--- src/rtl/gray_tracker.sv ---
// Gray-coded position tracker: decodes each sample, accepts only +/-1 steps from the
// last good position, and keeps sticky wrap and error flags plus a saturating step count.
module gray_tracker #(
  parameter int WIDTH = 3,
  parameter int CNT_W = 8
) (
  input  logic             Clk,
  input  logic             Reset,
  input  logic             Valid,
  input  logic [WIDTH-1:0] GrayIn,
  output logic [WIDTH-1:0] Binary,
  output logic             Locked,
  output logic             Dir,
  output logic             Overflow,
  output logic             Underflow,
  output logic             Error,
  output logic [CNT_W-1:0] StepCount
);

  typedef enum logic [1:0] {S_INIT, S_TRACK, S_FAULT} state_t;

  state_t           state_q = S_INIT;
  state_t           state_d;
  logic [WIDTH-1:0] bin_q = '0;
  logic [WIDTH-1:0] bin_d;
  logic             locked_q = 1'b0;
  logic             locked_d;
  logic             dir_q = 1'b0;
  logic             dir_d;
  logic             ovf_q = 1'b0;
  logic             ovf_d;
  logic             unf_q = 1'b0;
  logic             unf_d;
  logic             err_q = 1'b0;
  logic             err_d;
  logic [CNT_W-1:0] cnt_q = '0;
  logic [CNT_W-1:0] cnt_d;

  logic [WIDTH-1:0] dec;
  logic [WIDTH-1:0] bin_inc;
  logic [WIDTH-1:0] bin_dec;

  function automatic logic [WIDTH-1:0] gray2bin(input logic [WIDTH-1:0] g);
    logic [WIDTH-1:0] b;
    b[WIDTH-1] = g[WIDTH-1];
    for (int i = WIDTH - 2; i >= 0; i--) begin
      b[i] = b[i+1] ^ g[i];
    end
    return b;
  endfunction

  function automatic logic [CNT_W-1:0] sat_inc(input logic [CNT_W-1:0] c);
    return (c == '1) ? c : c + CNT_W'(1);
  endfunction

  assign dec     = gray2bin(GrayIn);
  assign bin_inc = bin_q + WIDTH'(1);
  assign bin_dec = bin_q - WIDTH'(1);

  always_comb begin
    state_d  = state_q;
    bin_d    = bin_q;
    locked_d = locked_q;
    dir_d    = dir_q;
    ovf_d    = ovf_q;
    unf_d    = unf_q;
    err_d    = err_q;
    cnt_d    = cnt_q;
    if (Valid) begin
      case (state_q)
        S_INIT: begin
          bin_d    = dec;
          locked_d = 1'b1;
          state_d  = S_TRACK;
        end
        S_TRACK: begin
          // Legality is judged on the binary difference; a single Gray bit flip
          // between non-adjacent positions still lands in the error branch.
          if (dec == bin_inc) begin
            bin_d = dec;
            dir_d = 1'b1;
            cnt_d = sat_inc(cnt_q);
            if (bin_q == '1) ovf_d = 1'b1;
          end else if (dec == bin_dec) begin
            bin_d = dec;
            dir_d = 1'b0;
            cnt_d = sat_inc(cnt_q);
            if (bin_q == '0) unf_d = 1'b1;
          end else if (dec != bin_q) begin
            err_d   = 1'b1;
            state_d = S_FAULT;
          end
        end
        default: begin
        end
      endcase
    end
  end

  always_ff @(posedge Clk) begin
    if (Reset) begin
      state_q  <= S_INIT;
      bin_q    <= '0;
      locked_q <= 1'b0;
      dir_q    <= 1'b0;
      ovf_q    <= 1'b0;
      unf_q    <= 1'b0;
      err_q    <= 1'b0;
      cnt_q    <= '0;
    end else begin
      state_q  <= state_d;
      bin_q    <= bin_d;
      locked_q <= locked_d;
      dir_q    <= dir_d;
      ovf_q    <= ovf_d;
      unf_q    <= unf_d;
      err_q    <= err_d;
      cnt_q    <= cnt_d;
    end
  end

  assign Binary    = bin_q;
  assign Locked    = locked_q;
  assign Dir       = dir_q;
  assign Overflow  = ovf_q;
  assign Underflow = unf_q;
  assign Error     = err_q;
  assign StepCount = cnt_q;

endmodule

--- config.mk ---
export PLATFORM = asap7
export DESIGN_NAME = gray_tracker
export DESIGN_NICKNAME = d
export VERILOG_FILES = /design/src/rtl/gray_tracker.sv
export SDC_FILE = /design/constraint.sdc
export NUM_CORES = 1
export LEC_CHECK = 0
export ABC_CLOCK_PERIOD_IN_PS = 415
export BUFFER_PORTS_ARGS = -buffer_cell BUFx4_ASAP7_75t_R
export CORE_ASPECT_RATIO = 0.5
export CORE_MARGIN = 1.2
export CORE_UTILIZATION = 50
export CORNER = WC
export DETAILED_ROUTE_END_ITERATION = 8
export HOLD_SLACK_MARGIN = 12.0
export PLACE_DENSITY = 0.85
export SLEW_MARGIN = 20
export SYNTH_ARGS = -nofsm -noshare
export SYNTH_HDL_FRONTEND = slang
export SYNTH_SLANG_ARGS = --single-unit
--- constraint.sdc ---
# times in ps, capacitances in fF
create_clock -name Clk -period 415 [get_ports Clk]
set_input_delay 62.25 -clock Clk [delete_from_list [all_inputs] [get_ports Clk]]
set_output_delay 62.25 -clock Clk [all_outputs]
set_load 0.5 [all_outputs]
==> flow_metrics.py, run 1 <==
metrics = {
    "yosys": {
        "ys_warn_count": 1,
        "synthCells": 136,
        "synth_area_um2": 16.4,
        "synth_cell_types": 32,
        "synth_seq_cells": 18,
        "synth_commonest_cells": "INVx1 (23), DFFHQNx1 (18), OR3x1 (16)",
        "synthFlopType": "DFFHQNx1",
        "synth_area_leader_cell": "DFFHQNx1",
        "synth_top_area_share_pct": 32.0,
        "syn_avg_cell_area_um2": 0.121,
        "synthTopCellsByArea": "DFFHQNx1 (32%), OR3x1 (8.5%), INVx1 (6.1%), XNOR2x2 (4.9%), AOI21x1 (4.3%)",
        "ys_async_sr_fraction_pct": 0,
        "yosysSeqAreaShare_pct": 32.0,
        "synth.most_common_cell": "INVx1",
        "synthesis.nets": 142,
    },
    "detailed_routing": {
        "wl_per_cell_um": 1.49,
        "viasPerCell": 6.15,
        "via_count": 1242,
        "drtIter0Drc": 18,
        "drc": 0,
        "routed-wl-m4_um": 25,
        "first_pass_iters": 3,
        "drtAntennaViolNets": 0,
        "route.m3.wl_um": 141,
        "drt_wl_total_um": 300,
        "wl_m2_um": 122,
    },
    "floorplanning": {
        "ios": 22,
        "start_util_pct": 54.0,
        "die_w_um": 10.5,
        "fp-row-count": 14,
        "die_h_um": 6.45,
        "core_area_um2": 30.4,
        "die-area_um2": 67.8,
    },
    "power_and_ir_drop": {
        "power_density_nw_per_um2": 4680,
        "peakVddDrop_mv": 1.10,
        "static-leakage-power_uw": 0.285,
        "power.total_uw": 95.9,
    },
    "layout": {
        "final_cells": 202,
        "syn_to_final_growth_pct": 25.0,
        "diodes": 0,
        "drive_gt1_share_pct": 43.7,
        "layout.nets": 181,
        "fillers": 162,
        "post-route-util_pct": 67.4,
    },
    "cts": {
        "cts_max_level": 1,
        "cts_made_buffers": 3,
        "ctsHoldBuffers": 0,
        "clock_sinks": 18,
        "cts.path.max_buffers": 2,
        "cts_tree": "built",
        "path_clk_slew_ps": 52,
        "clk_latency_ps": 70,
        "root_buffer": "BUFx2",
    },
    "global_route": {
        "grt-ovfl-total": 0,
        "grt_pass1_wl_um": 518,
        "track_usage_pct": 5.90,
        "grt_pass1_vias": 1194,
        "grt_max_degree": 12,
    },
    "worst_setup_path": {
        "criticalPathCategory": "flop to flop",
        "critPathCaptureType": "flop",
        "cp_data_arrival_time_ps": 483,
        "crit_fanout": 7,
        "startpoint_type": "flop",
        "worstPathRequired_ps": 463,
    },
    "placement": {
        "port_buffers": 21,
        "pre_cts_ws_ps": -18.9,
        "placed_cells": 196,
        "gp_congestion": 0.508,
        "dp_hpwl_um": 240,
    },
    "timing": {
        "slew_headroom_pct": 65.8,
        "drv_slew": 0,
        "fin_hold_ws_ps": 21.9,
        "fin_crit_sh_pct": 105,
        "setup_viol": 8,
        "hold_viol": 0,
        "max_freq_mhz": 2290,
        "rsz0062_at_grt": "yes",
        "finClkSkew_ps": 6.85,
        "tightest_slew_ps": 110,
        "period_minus_slack_ps": 436,
        "setup_ws_ps": -20.8,
    },
    "status": {
        "violations": "setup timing",
        "status": "complete, but fails checks",
    },
    "flow_run": {
        "maxCapViolations": 0,
    },
    "hold_path": {
        "hold_class": "input port to flop",
    },
}
==> final cells by class <==
cell class                      instances  area (um2)  share of cell area (%)
Clock buffer                            4       0.335                    1.63
Inverter                               24        1.06                    5.19
Multi-Input combinational cell         84        9.11                    44.4
Sequential cell                        18        5.25                    25.6
Tap cell                               28       0.816                    3.98
Timing Repair Buffer                   44        3.94                    19.2
==> layer usage <==
metal	up-vias	track usage [%]	part of all wire (%)
M7	-	0	0
M6	0	0	0
M5	0	2.11	3.3
M4	15	2.26	8.3
M3	72	11.2	47
M2	629	13.1	41
M1	526	-	-
==> worst max-delay path, cell delays in order, from the launching register on <==
cell and delay [ps]:
DFFHQNx1 106, XOR2x1 49, OR3x1 45, OA211x2 63
OR3x2 73, OR3x1 57, AOI21x1 20
==> flip-flops by register name, summed over array words and instances (netlist names) <==
register,count
Binary,3
Dir,1
Error,1
Locked,1
Overflow,1
StepCount,8
Underflow,1
state_q,2
==> kinds of logic after synthesis <==
logic type             after synthesis  share of synthesized area [%]
XOR/XNOR                             8                           7.90
buffers and inverters               34                           12.7
flip-flops                          18                           32.0
AND/OR/NAND/NOR                     51                           29.8
AO/OA/AOI/OAI                       25                           17.7
==> power breakdown <==
group | leakage [uW] | total [uW] | internal, uW | switching [uW]
Clock | 0.00471 | 22.3 | 9.23 | 13.1
Sequential | 0.0470 | 43.9 | 42.7 | 1.10
Combinational | 0.233 | 29.7 | 15.9 | 13.6
Total | 0.285 | 95.9 | 67.8 | 27.8
==> final timing paths <==
check,startpoint,to,slack (ps),cells past startpoint
worst min register to register,Underflow,Underflow,78,1
worst max register to register,Binary[0],StepCount[4],-21,6
worst max-delay path,Binary[0],StepCount[4],-21,6
worst min-delay path,Reset,Underflow,22,2
==> stage by stage <==
step,TNS (ps),area (um2)
6_report,-87.1,20.5
5_1_grt,-188,20.5
4_1_cts,-65.4,20.4
3_5_place_dp,-90.1,20.0
3_3_place_gp,-64.2,20.0
2_1_floorplan,-138,16.4
==> layout by cell type (no fill, tap or decap) <==
cell      Yosys  final
INVx1        23     23
BUFx2         4     22
BUFx4         0     21
DFFHQNx1     18     18
OR3x1        16     15
NAND2x1       6      6
AOI21x1       6      6
AND2x2        6      6
XNOR2x2       5      5
AO21x1        5      5
OA211x2       4      4
NOR2x1        4      4
OAI21x1       4      4
OR4x1         4      4
AND3x2        2      3
AND3x1        4      3
BUFx3         1      3
XOR2x2        2      2
NOR3x1        2      2
OA21x2        2      2
OR2x2         2      2
AOI211x1      2      2
INVx2         1      1
NAND3x1       1      1
XOR2x1        1      1
AO221x2       1      1
OR3x2         0      1
AO32x1        1      1
OR5x2         1      1
OR5x1         1      1
AND5x1        1      1
AND4x1        1      1
BUFx4f        3      1
BUFx6f        2      1
==> repair_timing <==
item / in CTS / in global routing
resized for setup: 3 / 0
pin swaps: 10 / 0
setup buffers: 1 / 1
endpoints found under the setup margin: 8 / 15
No activity file was read; power rests on OpenSTA's default activity.
==> run 2, diff against run 1 <==
--- a/config.mk
+++ b/config.mk
@@ -14,6 +14,7 @@
 export DETAILED_ROUTE_END_ITERATION = 8
 export HOLD_SLACK_MARGIN = 12.0
 export PLACE_DENSITY = 0.85
+export SETUP_SLACK_MARGIN = 2.0
 export SLEW_MARGIN = 20
 export SYNTH_ARGS = -nofsm -noshare
 export SYNTH_HDL_FRONTEND = slang
==> run 2 against run 1 <==
  * The flow still finishes with violations (setup timing)
  * Cell area barely moved
  * Clock skew decreased by 1.4 ps
  * Worst hold slack gained 2.5 ps
  * Global-route usage down 0.32 points
  * Sequential share of layout area about the same
  * Power down 0.12%
  * Combinational power about the same
  * Critical path depth did not move
  * Clock power about the same
  * Sequential power about the same
  * Via count up 0.97%
  * Largest cell class unchanged
==> flow_metrics.py, run 2 (synthesized netlist as in run 1, its figures left out) <==
metrics = {
    "worst_setup_path": {
        "r2r_cells": 6,
        "path_depth": 6,
        "worst-path-buf-inv": 0,
        "crit_fanout": 7,
        "cp-startpoint": "Binary[0]",
        "crit_path_frequent_cell": "OR3x1",
        "criticalPathCategory": "flop to flop",
        "startpoint_type": "flop",
        "critPathCaptureType": "flop",
        "cp_slowest_cell": "DFFHQNx1",
        "cp_data_arrival_time_ps": 482,
        "crit_chain": "XOR2x1 > OR3x1 > OA211x2 > OR3x2 > OR3x1 > AOI21x1",
        "rr_startpoint": "Binary[0]",
        "cpPeakStageDelay_ps": 106,
        "worstPathRequired_ps": 463,
        "crit_family": "simple AND/OR/NAND/NOR gates",
    },
    "hold_path": {
        "hold_class": "input port to flop",
        "holdPathStages": 2,
        "worstHoldStart": "Reset",
    },
    "floorplanning": {
        "core_area_um2": 30.4,
        "start_util_pct": 54.0,
        "die_h_um": 6.45,
        "die-area_um2": 67.8,
        "ios": 22,
        "fp-row-count": 14,
        "die_w_um": 10.5,
    },
    "timing": {
        "max_freq_mhz": 2310,
        "fin_crit_sh_pct": 104,
        "finClkSkew_ps": 5.50,
        "fin_hold_ws_ps": 24.4,
        "rsz0062_at_grt": "yes",
        "period_minus_slack_ps": 434,
        "setup_ws_ps": -18.6,
        "hold_viol": 0,
        "drv_slew": 0,
        "tightest_slew_ps": 103,
        "setup_viol": 7,
        "slew_headroom_pct": 67.8,
    },
    "layout": {
        "final_cell_mix": "INVx1 (23), BUFx2 (23), BUFx4 (21)",
        "finish.instance_area_um2": 20.5,
        "diodes": 0,
        "syn_to_final_growth_pct": 24.9,
        "drive_gt1_share_pct": 43.7,
        "fillers": 163,
        "layout.nets": 181,
        "ff_latch_area_um2": 5.25,
        "largest_register_ffs": 8,
        "post-route-util_pct": 67.4,
        "multi_input_area_um2": 9.11,
    },
    "flow_run": {
        "maxCapViolations": 0,
    },
    "detailed_routing": {
        "drtAntennaViolNets": 0,
        "wl_per_cell_um": 1.44,
        "viasPerCell": 6.21,
        "via_count": 1254,
        "first_pass_iters": 2,
        "drc": 0,
        "drt_wl_total_um": 291,
        "drtIter0Drc": 11,
    },
    "global_route": {
        "use_m2_pct": 11.9,
        "track_usage_pct": 5.58,
        "grt-ovfl-total": 0,
        "grt_pass1_wl_um": 496,
        "grt_use_m3_pct": 11.1,
        "top_usage_layer": "M2",
        "grt_max_degree": 12,
        "grt_pass1_vias": 1193,
        "m4_usage_pct": 2.14,
    },
    "cts": {
        "cts_tree": "built",
        "path_clk_slew_ps": 49,
        "ctsHoldBuffers": 0,
        "clk_latency_ps": 68,
        "cts_made_buffers": 3,
        "clock_sinks": 18,
        "root_buffer": "BUFx2",
        "cts.path.max_buffers": 2,
        "cts_max_level": 1,
    },
    "placement": {
        "port_buffers": 21,
        "placed_cell_area_um2": 20.0,
        "dp_hpwl_um": 235,
        "pre_cts_ws_ps": -20.0,
        "gp_congestion": 0.508,
    },
    "power_and_ir_drop": {
        "static-leakage-power_uw": 0.285,
        "peakVddDrop_mv": 1.29,
        "power.total_uw": 95.8,
        "power_density_nw_per_um2": 4670,
    },
    "status": {
        "violations": "setup timing",
        "status": "complete, but fails checks",
    },
}
[run 2: path summary, 6_finish.rpt]
kind                  endpoint  slack (ps)
setup reg to reg  StepCount[4]         -19
hold / removal           Error          24
hold reg to reg      Underflow          78
setup / recovery  StepCount[4]         -19
[run 2: cell type report]
cell class / count / share of cell area [%]
clock buffer: 4 / 1.64
inverter: 24 / 5.19
multi-input combinational: 84 / 44.5
sequential: 18 / 25.6
tap: 28 / 3.98
timing repair buffer: 44 / 19.1
[run 2: power by group]
group	leakage, uW	total [uW]	switching (uW)	internal, uW
clock network	0.00471	22.1	12.9	9.22
registers	0.0470	43.9	1.17	42.7
logic	0.233	29.8	13.5	16.0
total	0.285	95.8	27.6	67.9
[run 2: routing by layer]
metal | up-vias | routed length [um] | part of all wire (%)
M5 | 0 | 9 | 3.1
M6 | 0 | 0 | 0
M2 | 637 | 123 | 42
M3 | 77 | 134 | 46
M7 | - | 0 | 0
M4 | 14 | 25 | 8.6
M1 | 526 | - | -
[run 2: worst reg2reg max path, delay by kind of cell, from the launching register on]
family          cells  stage delay [ps]
compound gates      2               82
flops               1              106
xor+xnor            1               49
simple gates        3              176
[run 2: repair_timing]
action | 4_1_cts | 5_1_grt
pin swaps | 11 | 4
setup buffers | 3 | 0
setup endpoints to repair | 8 | 16
gates resized for setup | 3 | 0
[run 2: stage by stage]
step,instances,TNS (ps)
final,202,-61.2
after global routing,202,-185
after CTS,203,-64.1
after detailed placement,196,-87.3
after global placement,196,-63.1
after floorplan,136,-138
==> run 3, diff against run 2 <==
==> constraint.sdc (replaced) <==
# times in ps, capacitances in fF
create_clock -name Clk -period 415 [get_ports Clk]
set_input_delay 83 -clock Clk [delete_from_list [all_inputs] [get_ports Clk]]
set_output_delay 83 -clock Clk [all_outputs]
set_load 0.5 [all_outputs]
==> run 3 against run 2 <==
  * The run still ends with setup timing unresolved
  * Sequential cell count is the same
  * Global-route usage is 0.25 points higher
  * Final cell count grew 2.5%
  * Via count up 4.5%
  * Worst setup slack got worse by 7.4 ps
  * Critical path depth did not move
  * Clock power is essentially flat
  * Worst hold slack better by 18 ps
  * Critical endpoint unchanged
  * Highest routed layer unchanged
==> flow_metrics.py, run 3 (synthesized netlist as in run 1, its figures left out) <==
metrics = {
    "status": {
        "status": "complete, but fails checks",
        "violations": "setup timing",
    },
    "hold_path": {
        "hold_class": "input port to flop",
        "holdPathStages": 2,
    },
    "power_and_ir_drop": {
        "p_sw_uw": 28.4,
        "peakVddDrop_mv": 1.11,
        "p_seq_share_pct": 45.1,
        "internal_power_uw": 68.9,
        "power_density_nw_per_um2": 4660,
        "pwr-share-comb_pct": 32.0,
        "pwr-share-clk_pct": 22.9,
        "swShare_pct": 29.1,
        "static-leakage-power_uw": 0.292,
    },
    "floorplanning": {
        "die_h_um": 6.45,
        "core_area_um2": 30.4,
        "ios": 22,
        "start_util_pct": 54.0,
        "die-area_um2": 67.8,
        "fp-row-count": 14,
        "die_w_um": 10.5,
    },
    "timing": {
        "slew_headroom_pct": 66.3,
        "period_minus_slack_ps": 441,
        "rsz0062_at_grt": "yes",
        "setup_ws_ps": -26.1,
        "fin_crit_sh_pct": 106,
        "setup_viol": 14,
        "drv_slew": 0,
        "max_freq_mhz": 2270,
        "hold_viol": 0,
        "finClkSkew_ps": 6.53,
        "fin_hold_ws_ps": 42.4,
        "tightest_slew_ps": 108,
    },
    "worst_setup_path": {
        "worstPathRequired_ps": 462,
        "crit_path_frequent_cell": "OR3x1",
        "cpPeakStageDelay_ps": 109,
        "r2r_cells": 6,
        "criticalPathCategory": "flop to flop",
        "cp_slowest_cell": "DFFHQNx1",
        "startpoint_type": "flop",
        "critPathCaptureType": "flop",
        "crit_fanout": 7,
        "cp_data_arrival_time_ps": 488,
        "crit_chain": "XOR2x1 > OR3x1 > OA211x2 > OR3x2 > OR3x1 > AOI21x1",
    },
    "global_route": {
        "grt_pass1_wl_um": 511,
        "track_usage_pct": 5.83,
        "grt_pass1_vias": 1151,
        "grt_max_degree": 12,
        "grt-ovfl-total": 0,
    },
    "detailed_routing": {
        "via_count": 1311,
        "viasPerCell": 6.33,
        "drc": 0,
        "drtAntennaViolNets": 0,
        "first_pass_iters": 2,
        "wl_per_cell_um": 1.49,
        "drtIter0Drc": 16,
        "drt_wl_total_um": 309,
    },
    "layout": {
        "syn_to_final_growth_pct": 27.7,
        "final_cell_mix": "BUFx2 (25), INVx1 (23), BUFx4 (21)",
        "largest_register_ffs": 8,
        "post-route-util_pct": 68.9,
        "layout.nets": 186,
        "diodes": 0,
        "drive_gt1_share_pct": 45.8,
        "final_common_cell": "BUFx2",
    },
    "cts": {
        "clock_sinks": 18,
        "root_buffer": "BUFx2",
        "cts.path.max_buffers": 2,
        "cts_max_level": 1,
        "path_clk_slew_ps": 52,
        "cts_made_buffers": 3,
        "clk_latency_ps": 69,
        "cts_tree": "built",
    },
    "placement": {
        "gp_congestion": 0.517,
        "dp_hpwl_um": 243,
        "port_buffers": 21,
    },
    "flow_run": {
        "maxCapViolations": 0,
    },
}
run 3: per-layer routing:
layer | track usage, % | wire (um)
M7 | 0 | 0
M6 | 0 | 0
M5 | 1.72 | 9
M4 | 2.56 | 27
M3 | 11.6 | 151
M2 | 12.4 | 120
run 3: power by group through the flow:
stage               registers, uW  clock network, uW  logic (uW)
finish                       44.1               22.3        31.2
global route                 44.2               23.3        32.9
CTS                          44.1               22.4        30.3
detailed placement           45.8                  0        29.4
global placement             45.8                  0        29.1
floorplan                    45.8                  0        22.0
run 3: cell type report:
cell class	instances	area (um2)
Clock buffer	4	0.335
Fill cell	157	9.45
Inverter	24	1.06
Multi-Input combinational cell	84	9.17
Sequential cell	18	5.25
Tap cell	28	0.816
Timing Repair Buffer	49	4.33
run 3: what timing repair did:
item                       4_1_cts  5_1_grt
hold buffers                     0        0
gates resized for setup          2        1
pin swaps                       13        3
setup buffers                    2        1
setup endpoints to repair       11       15
run 3: worst paths after layout:
check / from / to / slack (ps)
max: Binary[0] / StepCount[4] / -26
min: Reset / Overflow / 42
max reg2reg: Binary[0] / StepCount[4] / -26
min reg2reg: Error / Error / 78
run 3: through the flow:
step | instance area [um2] | setup TNS [ps] | total power, uW | setup slack (ps) | std cells
final | 21.0 | -173 | 97.6 | -26.1 | 207
after global routing | 21.0 | -356 | 100 | -36.9 | 207
after CTS | 20.8 | -106 | 96.7 | -22.5 | 206
after detailed placement | 20.3 | -320 | 75.2 | -41.6 | 200
after global placement | 20.3 | -264 | 74.9 | -36.2 | 200
after floorplan | 16.6 | -151 | 67.9 | -26.2 | 136
run 3: critical path, delay by kind of cell (launching register included):
family / cells / cell delay (ps)
simple gates: 3 / 177
flops: 1 / 108
compound gates: 2 / 83
xor+xnor: 1 / 50
